File: src/rtl/sample_playback_ctrl_if.sv
// Memory read port and DAC valid/ready port of the sample playback sequencer.
// master = sequencer side, slave = memory/DAC side.
interface sample_playback_ctrl_if #(
    parameter int ADDR_W = 4,
    parameter int DATA_W = 12
);
    logic              mem_rd;
    logic [ADDR_W-1:0] mem_addr;
    logic [DATA_W-1:0] mem_data;
    logic [DATA_W-1:0] dac_data;
    logic              dac_valid;
    logic              dac_ready;

    modport master (
        output mem_rd, mem_addr, dac_data, dac_valid,
        input  mem_data, dac_ready
    );

    modport slave (
        input  mem_rd, mem_addr, dac_data, dac_valid,
        output mem_data, dac_ready
    );
endinterface

File: src/rtl/sample_playback_ctrl.sv
// Sample-table playback sequencer: rate prescaler, table address walk, 1-cycle memory
// reads and DAC handshake. Optional PLAYBACK_START_ADDR_EN adds a start/wrap address input.
module sample_playback_ctrl #(
    parameter  int SIZE   = 12,
    parameter  int DATA_W = 12,
    parameter  int DIV_W  = 16,
    localparam int ADDR_W = (SIZE > 1) ? $clog2(SIZE) : 1
) (
    input  logic                  clk,
    input  logic                  need_reset,
    input  logic                  start,
    input  logic                  stop,
    input  logic                  oneshot,
    input  logic [DIV_W-1:0]      div,
`ifdef PLAYBACK_START_ADDR_EN
    input  logic [ADDR_W-1:0]     start_addr,
`endif
    output logic                  busy,
    output logic                  done,
    output logic                  miss,
    sample_playback_ctrl_if.master bus
);

    typedef enum logic [1:0] {IDLE, WAIT, FETCH, HOLD} state_t;

    localparam logic [ADDR_W-1:0] LAST = ADDR_W'(SIZE - 1);

    state_t            state;
    logic [DIV_W-1:0]  presc;
    logic [DIV_W-1:0]  div_l;
    logic              oneshot_l;
    logic [ADDR_W-1:0] start_l;
    logic [ADDR_W-1:0] addr;
    logic [DATA_W-1:0] sample;
    logic              valid;
    logic              stop_pend;
    logic              tick;

`ifdef PLAYBACK_START_ADDR_EN
    logic [ADDR_W-1:0] start_a;
    // Out-of-range start addresses fall back to the table base
    assign start_a = (int'(start_addr) >= SIZE) ? '0 : start_addr;
`else
    localparam logic [ADDR_W-1:0] start_a = '0;
`endif

    assign tick          = (state != IDLE) && (presc == div_l);
    // Read is issued in the tick cycle so the sample lands in FETCH one clock later
    assign bus.mem_rd    = (state == WAIT) && tick && !stop;
    assign bus.mem_addr  = addr;
    assign bus.dac_data  = sample;
    assign bus.dac_valid = valid;
    assign busy          = (state != IDLE);

    always_ff @(posedge clk or posedge need_reset) begin
        if (need_reset) begin
            state     <= IDLE;
            presc     <= '0;
            div_l     <= '0;
            oneshot_l <= 1'b0;
            start_l   <= '0;
            addr      <= '0;
            sample    <= '0;
            valid     <= 1'b0;
            stop_pend <= 1'b0;
            done      <= 1'b0;
            miss      <= 1'b0;
        end else begin
            done <= 1'b0;
            miss <= 1'b0;
            if (state != IDLE)
                presc <= (presc == div_l) ? '0 : presc + 1'b1;

            case (state)
                IDLE: begin
                    if (start && !stop) begin
                        div_l     <= div;
                        oneshot_l <= oneshot;
                        start_l   <= start_a;
                        addr      <= start_a;
                        presc     <= '0;
                        stop_pend <= 1'b0;
                        state     <= WAIT;
                    end
                end
                WAIT: begin
                    if (stop) begin
                        done  <= 1'b1;
                        state <= IDLE;
                    end else if (tick) begin
                        state <= FETCH;
                    end
                end
                FETCH: begin
                    sample <= bus.mem_data;
                    valid  <= 1'b1;
                    state  <= HOLD;
                    if (tick) miss      <= 1'b1;
                    if (stop) stop_pend <= 1'b1;
                end
                HOLD: begin
                    // A tick here is dropped even if the transfer completes this cycle
                    if (tick) miss      <= 1'b1;
                    if (stop) stop_pend <= 1'b1;
                    if (bus.dac_ready) begin
                        valid <= 1'b0;
                        if (stop_pend || stop) begin
                            done  <= 1'b1;
                            state <= IDLE;
                        end else if (addr == LAST) begin
                            if (oneshot_l) begin
                                done  <= 1'b1;
                                state <= IDLE;
                            end else begin
                                addr  <= start_l;
                                state <= WAIT;
                            end
                        end else begin
                            addr  <= addr + 1'b1;
                            state <= WAIT;
                        end
                    end
                end
                default: state <= IDLE;
            endcase
        end
    end

endmodule

File: src/flat_wrapper.sv
// flat-port wrapper written by rule: the top's interface ports become plain ports
module sample_playback_ctrl_flat 
#(
    parameter  int SIZE   = 12,
    parameter  int DATA_W = 12,
    parameter  int DIV_W  = 16,
    localparam int ADDR_W = (SIZE > 1) ? $clog2(SIZE) : 1
)
  (clk, need_reset, start, stop, oneshot, div, busy, done, miss, bus_mem_rd, bus_mem_addr, bus_dac_data, bus_dac_valid, bus_mem_data, bus_dac_ready);
  sample_playback_ctrl_if #(.ADDR_W(ADDR_W), .DATA_W(DATA_W)) bus_i ();
  input  logic clk;
  input  logic need_reset;
  input  logic start;
  input  logic stop;
  input  logic oneshot;
  input  logic [DIV_W-1:0] div;
  output logic busy;
  output logic done;
  output logic miss;
  output wire logic [$bits(bus_i.mem_rd)-1:0] bus_mem_rd;
  output wire logic [$bits(bus_i.mem_addr)-1:0] bus_mem_addr;
  output wire logic [$bits(bus_i.dac_data)-1:0] bus_dac_data;
  output wire logic [$bits(bus_i.dac_valid)-1:0] bus_dac_valid;
  input wire logic [$bits(bus_i.mem_data)-1:0] bus_mem_data;
  input wire logic [$bits(bus_i.dac_ready)-1:0] bus_dac_ready;
  assign bus_mem_rd = bus_i.mem_rd;
  assign bus_mem_addr = bus_i.mem_addr;
  assign bus_dac_data = bus_i.dac_data;
  assign bus_dac_valid = bus_i.dac_valid;
  assign bus_i.mem_data = bus_mem_data;
  assign bus_i.dac_ready = bus_dac_ready;
  sample_playback_ctrl #(.SIZE(SIZE), .DATA_W(DATA_W), .DIV_W(DIV_W)) u_core (.clk(clk), .need_reset(need_reset), .start(start), .stop(stop), .oneshot(oneshot), .div(div), .busy(busy), .done(done), .miss(miss), .bus(bus_i));
endmodule
File: config.mk
export PLATFORM = ihp-sg13g2
export DESIGN_NAME = sample_playback_ctrl_flat
export DESIGN_NICKNAME = d
export VERILOG_FILES = /design/src/rtl/sample_playback_ctrl_if.sv /design/src/rtl/sample_playback_ctrl.sv /design/src/flat_wrapper.sv
export SDC_FILE = /design/constraint.sdc
export NUM_CORES = 1
export LEC_CHECK = 0
export BUFFER_PORTS_ARGS = -buffer_cell sg13g2_buf_4
export CAP_MARGIN = 20
export CORE_ASPECT_RATIO = 1.5
export CORE_MARGIN = 25
export CORE_UTILIZATION = 35
export CTS_BUF_LIST = sg13g2_buf_2 sg13g2_buf_4 sg13g2_buf_8
export DETAILED_ROUTE_END_ITERATION = 12
export SETUP_SLACK_MARGIN = 0.5
export SKIP_CTS_REPAIR_TIMING = 1
export SYNTH_ARGS = -nofsm -noshare
export SYNTH_HDL_FRONTEND = slang
export SYNTH_SLANG_ARGS = --single-unit
export TNS_END_PERCENT = 100
File: constraint.sdc
create_clock -name clk -period 1.8 [get_ports clk]
set_clock_uncertainty 0.2 [all_clocks]
set_input_delay 0.18 -clock clk [delete_from_list [all_inputs] [get_ports clk]]
set_output_delay 0.18 -clock clk [all_outputs]
set_load 0.1 [all_outputs]
==> results of run 1 <==
## kinds of logic after synthesis
group | count (synthesis)
simple gates | 108
compound gates | 23
xor+xnor | 19
buf+inv | 24
mux | 31
flops | 55
## worst max-delay path, stage by stage (launching register included)
cell	delay [ns]
dfrbpq_2	0.21
xor2_1	0.11
nor4_2	0.17
nand4_1	0.14
buf_2	0.12
nor4_2	0.16
buf_8	0.16
## how the worst max path moves through the flow
stage,endpoint,slack (ns),cells past startpoint
6_report,bus_mem_rd,0.16,6
5_1_grt,bus_mem_rd,0.06,6
4_1_cts,bus_mem_rd,-0.03,5
3_5_place_dp,u_core.state[1],0.11,7
3_3_place_gp,u_core.state[1],0.09,7
2_1_floorplan,bus_mem_rd,-0.05,7
## synthesized netlist by cell type
cell type  count  share of area, %
nand2b_1       2              0.37
nor3_1        11               2.0
nand2_1       38               5.6
a21oi_1        2              0.37
buf_8          1              0.48
nor2_1        11               1.6
buf_4          1              0.30
buf_2          2              0.37
dfrbpq_1      55                55
nor2b_1        1              0.19
or4_1          1              0.30
a221oi_1       1              0.30
nand3b_1       3              0.78
o21ai_1       14               2.6
nor4_1         6               1.3
a22oi_1        3              0.66
inv_1         14               1.6
and4_1         1              0.30
buf_1          6              0.89
nand3_1       12               2.2
nand4_1       13               2.9
xor2_1        18               5.3
mux2_1        31                11
or3_1          1              0.26
or2_1          2              0.37
xnor2_1        1              0.30
and3_1         2              0.52
and2_1         2              0.37
nor2_2         2              0.44
a21o_1         3              0.78
## registers in the layout, indices dropped and copies added, names as in the netlist
name,cells
u_core.bus.mem_addr,4
u_core.stop_pend,1
u_core.miss,1
u_core.presc,16
u_core.oneshot_l,1
u_core.bus.dac_valid,1
u_core.bus.dac_data,12
u_core.done,1
u_core.div_l,16
u_core.state,2
## power by group through the flow
| stage | sequential (mW) | clock (mW) | combinational (mW) |
|---|---|---|---|
| floorplan | 2.57 | 0 | 0.242 |
| global placement | 2.12 | 0 | 0.986 |
| detailed placement | 2.13 | 0 | 0.990 |
| CTS | 2.11 | 0.752 | 0.995 |
| global route | 2.13 | 0.796 | 1.10 |
| finish | 2.11 | 0.730 | 1.05 |
## routing by layer
metal	part of all wire, %	global-route usage, %	up-vias
Metal2	58	12.7	1004
Metal4	3.2	0	0
Metal3	39	6.41	54
Metal1	-	-	1202
Metal5	0	0	-
## layout make-up
type / instances / share of cell area [%]
clock buffers: 15 / 3.92
clock inverters: 1 / 0.0800
inverters: 14 / 1.15
multi-input cells: 181 / 30.8
flip-flops and latches: 55 / 40.1
repair buffers: 123 / 24.0
## metrics by stage
stage | util, % | setup slack (ns) | setup TNS [ns] | total power [mW] | hold slack [ns]
after global routing | 50.7 | 0.0561 | 0 | 4.03 | 0.00130
after global placement | 43.4 | 0.0931 | 0 | 3.11 | 0.102
after floorplan | - | -0.0497 | -0.0497 | 2.82 | 0.0862
after detailed placement | 43.4 | 0.112 | 0 | 3.12 | 0.108
final | 50.7 | 0.165 | 0 | 3.90 | 0.00591
after CTS | 45.4 | -0.0310 | -0.0310 | 3.86 | -0.0203
==> flow_summary.json, run 1 <==
{
  "grt_overflow_total": 0,
  "multi_input_area_um2": 2090,
  "hold_end": "u_core.bus.dac_data[10]",
  "wl_metal3_um": 3860,
  "endpoint_kind": "output pin",
  "nFillCells": 742,
  "synthMuxAreaShare_pct": 11.5,
  "reg2reg_depth": 8,
  "gp_congestion": 0.499,
  "ys_types": 30,
  "crit_arrival_ns": 1.26,
  "hold_path_depth": 2,
  "status": "finished clean",
  "synthesis.area_um2": 4900,
  "rsz0062_at_grt": "yes",
  "period_share_pct": 90.8,
  "crit_fanout": 4,
  "post-route-min-period_ns": 1.64,
  "dp.cells": 330,
  "syn_nets": 294,
  "drv_cap": 0,
  "slew_viol_final": 0,
  "synthToLayoutAreaGrowth_pct": 38.8,
  "synth_simple_gate_area_share_pct": 19.6,
  "hp-start": "bus_mem_data[10]",
  "htree_levels": 3,
  "p_leak_nw": 469,
  "grt_pass1_wl_um": 14700,
  "drive_gt1_share_pct": 28.8,
  "cts_buffers": 9,
  "cts_sinks": 55,
  "slew_headroom_pct": 86.1,
  "synth_comb_area_leader": "simple AND/OR/NAND/NOR gates",
  "num_antenna_cells": 0,
  "setup-violations-final": 0,
  "yosysSeqAreaShare_pct": 55.0,
  "track_usage_pct": 4.60,
  "yosys_register_bits": 55,
  "dpl.hpwl_um": 7490,
  "dr_wl_metal4_um": 318,
  "dpl-instance-area_um2": 5820,
  "holdCritPathClass": "input pin to flip-flop",
  "crit_path_start": "u_core.presc[5]",
  "vias_per_cell": 5.81,
  "antenna_left": 0,
  "synth_xor_xnor_area_share_pct": 5.63,
  "final_common_cell": "buf_4",
  "antenna_found_initial": 0,
  "clk_latency_ns": 0.17,
  "rr_endpoint": "u_core.presc[7]",
  "clkPwrFrac_pct": 18.7,
  "dieHeight_um": 195,
  "first_global_vias": 2183,
  "r2r_start": "u_core.presc[5]",
  "combPwrFrac_pct": 27.0,
  "final_hold_viol_count": 0,
  "num_rows": 37,
  "wl_per_cell_um": 25.5,
  "drc_errors": 0,
  "portBuffers": 54,
  "power_density_nw_per_um2": 573,
  "clock_path_buffers": 2,
  "seqCellArea_um2": 2730,
  "totalWireLength_um": 9940,
  "fmax_mhz": 612,
  "worstSetupPathType": "flip-flop to output pin",
  "coreArea_um2": 13400,
  "crit_required_ns": 1.42,
  "final_cell_mix": "57 x buf_4, 38 x nand2_1, 36 x dfrbpq_1",
  "start_util_pct": 36.5,
  "worst-r2r-setup-slack_ns": 0.29,
  "die_area_um2": 28600,
  "drv_fanout": 0,
  "clk_pin_slew_ns": 0.03,
  "chipWidth_um": 147,
  "critPathLaunchType": "flip-flop",
  "first_iter_violations": 115,
  "intPower_mw": 2.81,
  "avgSynthCellArea_um2": 18.8,
  "switching_power_mw": 1.08,
  "final_cell_area_um2": 6800,
  "power_frac_seq_pct": 54.2,
  "nNetsFinal": 418,
  "tightest_slew_ns": 0.348,
  "io_pins": 55,
  "drt-metal2-wl_um": 5760,
  "synth_cells": 260,
  "synth_warnings": 1,
  "grt_start_max_net_pins": 9,
  "swShare_pct": 27.8,
  "cts_tree": "built",
  "nWellTaps": 0,
  "ir_worst_vdd_uv": 6910,
  "vias": 2260,
  "drtPass1Iterations": 4,
  "root_buffer": "buf_8",
  "fin_cells": 389,
  "synth_compound_area_share_pct": 4.70
}
(Power assumes the default switching activity.)
==> run 2: changes to the inputs <==
--- a/config.mk
+++ b/config.mk
@@ -7,8 +7,7 @@
 export LEC_CHECK = 0
 export BUFFER_PORTS_ARGS = -buffer_cell sg13g2_buf_4
 export CAP_MARGIN = 20
-export CORE_ASPECT_RATIO = 1.5
-export CORE_MARGIN = 25
+export CORE_MARGIN = 30
 export CORE_UTILIZATION = 35
 export CTS_BUF_LIST = sg13g2_buf_2 sg13g2_buf_4 sg13g2_buf_8
 export DETAILED_ROUTE_END_ITERATION = 12
==> flow_summary.json, run 2 (same netlist as run 1, synthesis figures left out) <==
{
  "io_pins": 55,
  "num_antenna_cells": 0,
  "final_cell_area_um2": 7090,
  "num_rows": 31,
  "drv_fanout": 0,
  "fin_util_pct": 51.2,
  "crit_path_start": "u_core.presc[10]",
  "status": "finished clean",
  "synthToLayoutAreaGrowth_pct": 44.7,
  "drive_gt1_share_pct": 29.7,
  "endpoint_kind": "output pin",
  "fmax_mhz": 588,
  "wl_per_cell_um": 27.3,
  "die_area_um2": 31800,
  "fin_hold_ws_ns": 0.0574,
  "cts_tree": "built",
  "cp-endpoint": "bus_mem_rd",
  "first_iter_violations": 94,
  "hp-start": "bus_dac_ready",
  "worst_slack_ns": 0.0985,
  "nNetsFinal": 440,
  "multi_input_area_um2": 2120,
  "rr_endpoint": "u_core.state[1]",
  "p_leak_nw": 480,
  "final_hold_viol_count": 0,
  "critPathLaunchType": "flip-flop",
  "r2r_start": "u_core.presc[10]",
  "dieHeight_um": 178,
  "fin_cells": 411,
  "drtPass1Iterations": 4,
  "antenna_found_initial": 0,
  "crit_required_ns": 1.42,
  "nFillCells": 757,
  "grt_pass1_wl_um": 14600,
  "place_ws_ns": 0.135,
  "period_share_pct": 94.5,
  "totalNegativeSetupSlack_ns": 0,
  "rsz0062_at_grt": "yes",
  "final_common_cell": "buf_4",
  "post-route-min-period_ns": 1.70,
  "final_cell_mix": "61 x buf_4, 42 x buf_1, 36 x dfrbpq_1",
  "drc_errors": 0,
  "reg2reg_depth": 8,
  "chipWidth_um": 178,
  "crit_fanout": 4,
  "worstSetupPathType": "flip-flop to output pin",
  "slew_headroom_pct": 89.5,
  "vias_per_cell": 5.91,
  "seqCellArea_um2": 2730,
  "antenna_left": 0,
  "totalWireLength_um": 11200,
  "dr_wl_metal4_um": 483,
  "dp.cells": 332,
  "worst-r2r-setup-slack_ns": 0.26,
  "setup-violations-final": 0,
  "track_usage_pct": 4.10,
  "power_mw": 3.72,
  "drv_cap": 0,
  "ir_worst_vdd_uv": 6140,
  "start_util_pct": 35.4,
  "vias": 2427,
  "cts_buffers": 9,
  "crit_arrival_ns": 1.32,
  "root_buffer": "buf_4",
  "power_density_nw_per_um2": 525,
  "clock_path_buffers": 2,
  "clk_pin_slew_ns": 0.06,
  "cts_sinks": 55,
  "drt-metal2-wl_um": 6390,
  "slew_viol_final": 0,
  "holdCritPathClass": "input pin to flip-flop",
  "htree_levels": 3,
  "coreArea_um2": 13800,
  "grt_start_max_net_pins": 9,
  "gp_congestion": 0.488,
  "dpl.hpwl_um": 7690,
  "dpl-instance-area_um2": 5820,
  "clk_latency_ns": 0.24,
  "nWellTaps": 0,
  "tightest_slew_ns": 0.262,
  "grt_overflow_total": 0,
  "first_global_vias": 2133,
  "portBuffers": 54,
  "wl_metal3_um": 4350
}
[run 2: changes by cell type in the layout (fill, tap and decap cells not counted), sizes merged]
cell / delta
buf: +15
dlygate4sd3: +7
[run 2: power breakdown]
group / internal (mW) / switching [mW] / total (mW)
registers: 1.99 / 0.120 / 2.11
clock network: 0.250 / 0.278 / 0.528
logic: 0.397 / 0.687 / 1.08
total: 2.64 / 1.09 / 3.72
[run 2: worst min path at each step]
stage                     depth (start not counted)                   end
final                                             5           u_core.done
after global routing                              5           u_core.done
after CTS                                         2       u_core.div_l[7]
after detailed placement                          1  u_core.bus.dac_valid
after global placement                            1  u_core.bus.dac_valid
after floorplan                                   2      u_core.stop_pend
[run 2: layer usage]
metal	track usage, %	up-vias	share of wire [%]
Metal5	0	-	0
Metal4	0	0	4.3
Metal3	6.28	67	39
Metal2	10.6	1111	57
Metal1	-	1249	-
[run 2: final cells by class]
class                           count  share of cell area (%)
Clock buffer                       15                    2.61
Multi-Input combinational cell    181                    30.0
Clock inverter                      1                  0.0768
Timing Repair Buffer              145                    27.7
Sequential cell                    55                    38.5
Inverter                           14                    1.13
[run 2: critical path, cell delays in order, from the launching register on]
cell	delay, ns
dfrbpq_2	0.21
xor2_1	0.11
nor4_2	0.17
nand4_1	0.24
nor4_2	0.19
buf_8	0.16
==> run 3: changes to the inputs <==
--- a/config.mk
+++ b/config.mk
@@ -11,7 +11,8 @@
 export CORE_UTILIZATION = 35
 export CTS_BUF_LIST = sg13g2_buf_2 sg13g2_buf_4 sg13g2_buf_8
 export DETAILED_ROUTE_END_ITERATION = 12
-export SETUP_SLACK_MARGIN = 0.5
+export GPL_ROUTABILITY_DRIVEN = 0
+export SETUP_SLACK_MARGIN = 0.02
 export SKIP_CTS_REPAIR_TIMING = 1
 export SYNTH_ARGS = -nofsm -noshare
 export SYNTH_HDL_FRONTEND = slang
==> flow_summary.json, run 3 (same netlist as run 1, synthesis figures left out) <==
{
  "drv_cap": 0,
  "first_iter_violations": 46,
  "nFillCells": 787,
  "wl_per_cell_um": 26.1,
  "track_usage_pct": 4.21,
  "clkPwrFrac_pct": 14.4,
  "chipWidth_um": 178,
  "fin_cells": 390,
  "dieHeight_um": 178,
  "rsz0062_at_grt": "yes",
  "reg2reg_depth": 9,
  "vias_per_cell": 5.74,
  "power_frac_seq_pct": 57.2,
  "holdCritPathClass": "input pin to asynchronous set/reset pin",
  "combPwrFrac_pct": 28.4,
  "p_leak_nw": 497,
  "post-route-min-period_ns": 1.74,
  "start_util_pct": 35.4,
  "cts_buffers": 9,
  "vias": 2238,
  "worst-r2r-setup-slack_ns": 0.09,
  "antenna_found_initial": 0,
  "crit_arrival_ns": 1.36,
  "dr_wl_metal4_um": 110,
  "drt-metal2-wl_um": 5960,
  "htree_levels": 3,
  "clk_latency_ns": 0.24,
  "grt_pass1_wl_um": 14800,
  "ir_worst_vdd_uv": 8520,
  "tightest_slew_ns": 0.428,
  "nWellTaps": 0,
  "slew_viol_final": 0,
  "die_area_um2": 31800,
  "crit_fanout": 5,
  "swShare_pct": 28.8,
  "cp_top_family": "simple AND/OR/NAND/NOR gates",
  "cts_sinks": 55,
  "worst-path-buf-inv": 1,
  "power_density_nw_per_um2": 550,
  "crit_path_start": "u_core.presc[10]",
  "wl_metal3_um": 4120,
  "critPathLaunchType": "flip-flop",
  "max_stage_delay_ns": 0.24,
  "drtPass1Iterations": 4,
  "highest_layer": "Metal5",
  "io_pins": 55,
  "setup-violations-final": 0,
  "worstSetupPathType": "flip-flop to output pin",
  "cts_tree": "built",
  "portBuffers": 54,
  "grt_start_max_net_pins": 9,
  "drive_gt1_share_pct": 21.3,
  "crit_top_cell": "nor4_2",
  "crit_chain": "xor2_1, nor4_2, nand4_1, nor4_2, buf_8",
  "antenna_left": 0,
  "switching_power_mw": 1.05,
  "r2r_start": "u_core.presc[10]",
  "first_global_vias": 2187,
  "status": "finished clean",
  "endpoint_kind": "output pin",
  "num_rows": 31,
  "fmax_mhz": 574,
  "drc_errors": 0,
  "final_cell_mix": "62 x buf_4, 51 x dfrbpq_1, 38 x nand2_1",
  "grt_overflow_total": 0,
  "coreArea_um2": 13800,
  "slew_headroom_pct": 82.9,
  "nNetsFinal": 419,
  "final_hold_viol_count": 0,
  "root_buffer": "buf_4",
  "drv_fanout": 0,
  "clk_pin_slew_ns": 0.05,
  "dp.cells": 335,
  "dpl.hpwl_um": 7700,
  "synthToLayoutAreaGrowth_pct": 35.9,
  "period_share_pct": 96.7,
  "num_antenna_cells": 0,
  "slowest_stage": "dfrbpq_1",
  "clock_path_buffers": 2,
  "rr_endpoint": "u_core.presc[13]",
  "final_common_cell": "buf_4",
  "totalWireLength_um": 10200,
  "crit_required_ns": 1.42,
  "intPower_mw": 2.61,
  "power_mw": 3.66
}
[run 3: through the flow]
| stage | hold WS [ns] | utilization [%] | area, um2 | setup slack, ns | setup TNS, ns |
|---|---|---|---|---|---|
| global placement | 0.102 | 42.3 | 5860 | 0.0171 | 0 |
| floorplan | 0.0862 | - | 4930 | -0.0497 | -0.0497 |
| detailed placement | 0.112 | 42.3 | 5860 | 0.0258 | 0 |
| CTS | -0.0905 | 43.7 | 6050 | -0.146 | -0.146 |
| global route | 0.0148 | 48.1 | 6660 | -0.0372 | -0.0527 |
| finish | 0.0315 | 48.1 | 6660 | 0.0592 | 0 |
[run 3: worst max path at each step]
stage / endpoint / slack [ns] / cells after the start
floorplan: bus_mem_rd / -0.05 / 7
global placement: u_core.presc[5] / 0.02 / 8
global route: bus_mem_rd / -0.04 / 5
finish: bus_mem_rd / 0.06 / 5
CTS: bus_mem_rd / -0.15 / 5
detailed placement: u_core.presc[5] / 0.03 / 8
[run 3: final cells by class]
cell class,instances,area (um2),area share [%]
Clock buffer,15,185,2.78
Clock inverter,1,5.44,0.0817
Inverter,14,76.2,1.14
Multi-Input combinational cell,181,2060,31.0
Sequential cell,55,2700,40.6
Timing Repair Buffer,124,1630,24.5
[run 3: worst reg2reg max path, stage by stage (launching register included)]
cell and delay [ns]:
dfrbpq_1 0.24, xor2_1 0.12, nor4_2 0.20, nand4_1 0.21, buf_1 0.11, buf_1 0.14
buf_2 0.13, buf_1 0.11, nand3b_1 0.06, nand3_1 0.07
[run 3: metal layers]
layer   vias up  track usage (%)
Metal1     1204                -
Metal2     1000             10.9
Metal3       32             6.45
Metal4        2                0
Metal5        -                0
[run 3: power by group through the flow]
stage	Clock, mW	Combinational [mW]	Sequential [mW]
2_1_floorplan	0	0.242	2.58
3_3_place_gp	0	0.989	2.12
3_5_place_dp	0	0.989	2.13
4_1_cts	0.546	0.995	2.10
5_1_grt	0.591	1.09	2.12
6_report	0.526	1.04	2.10
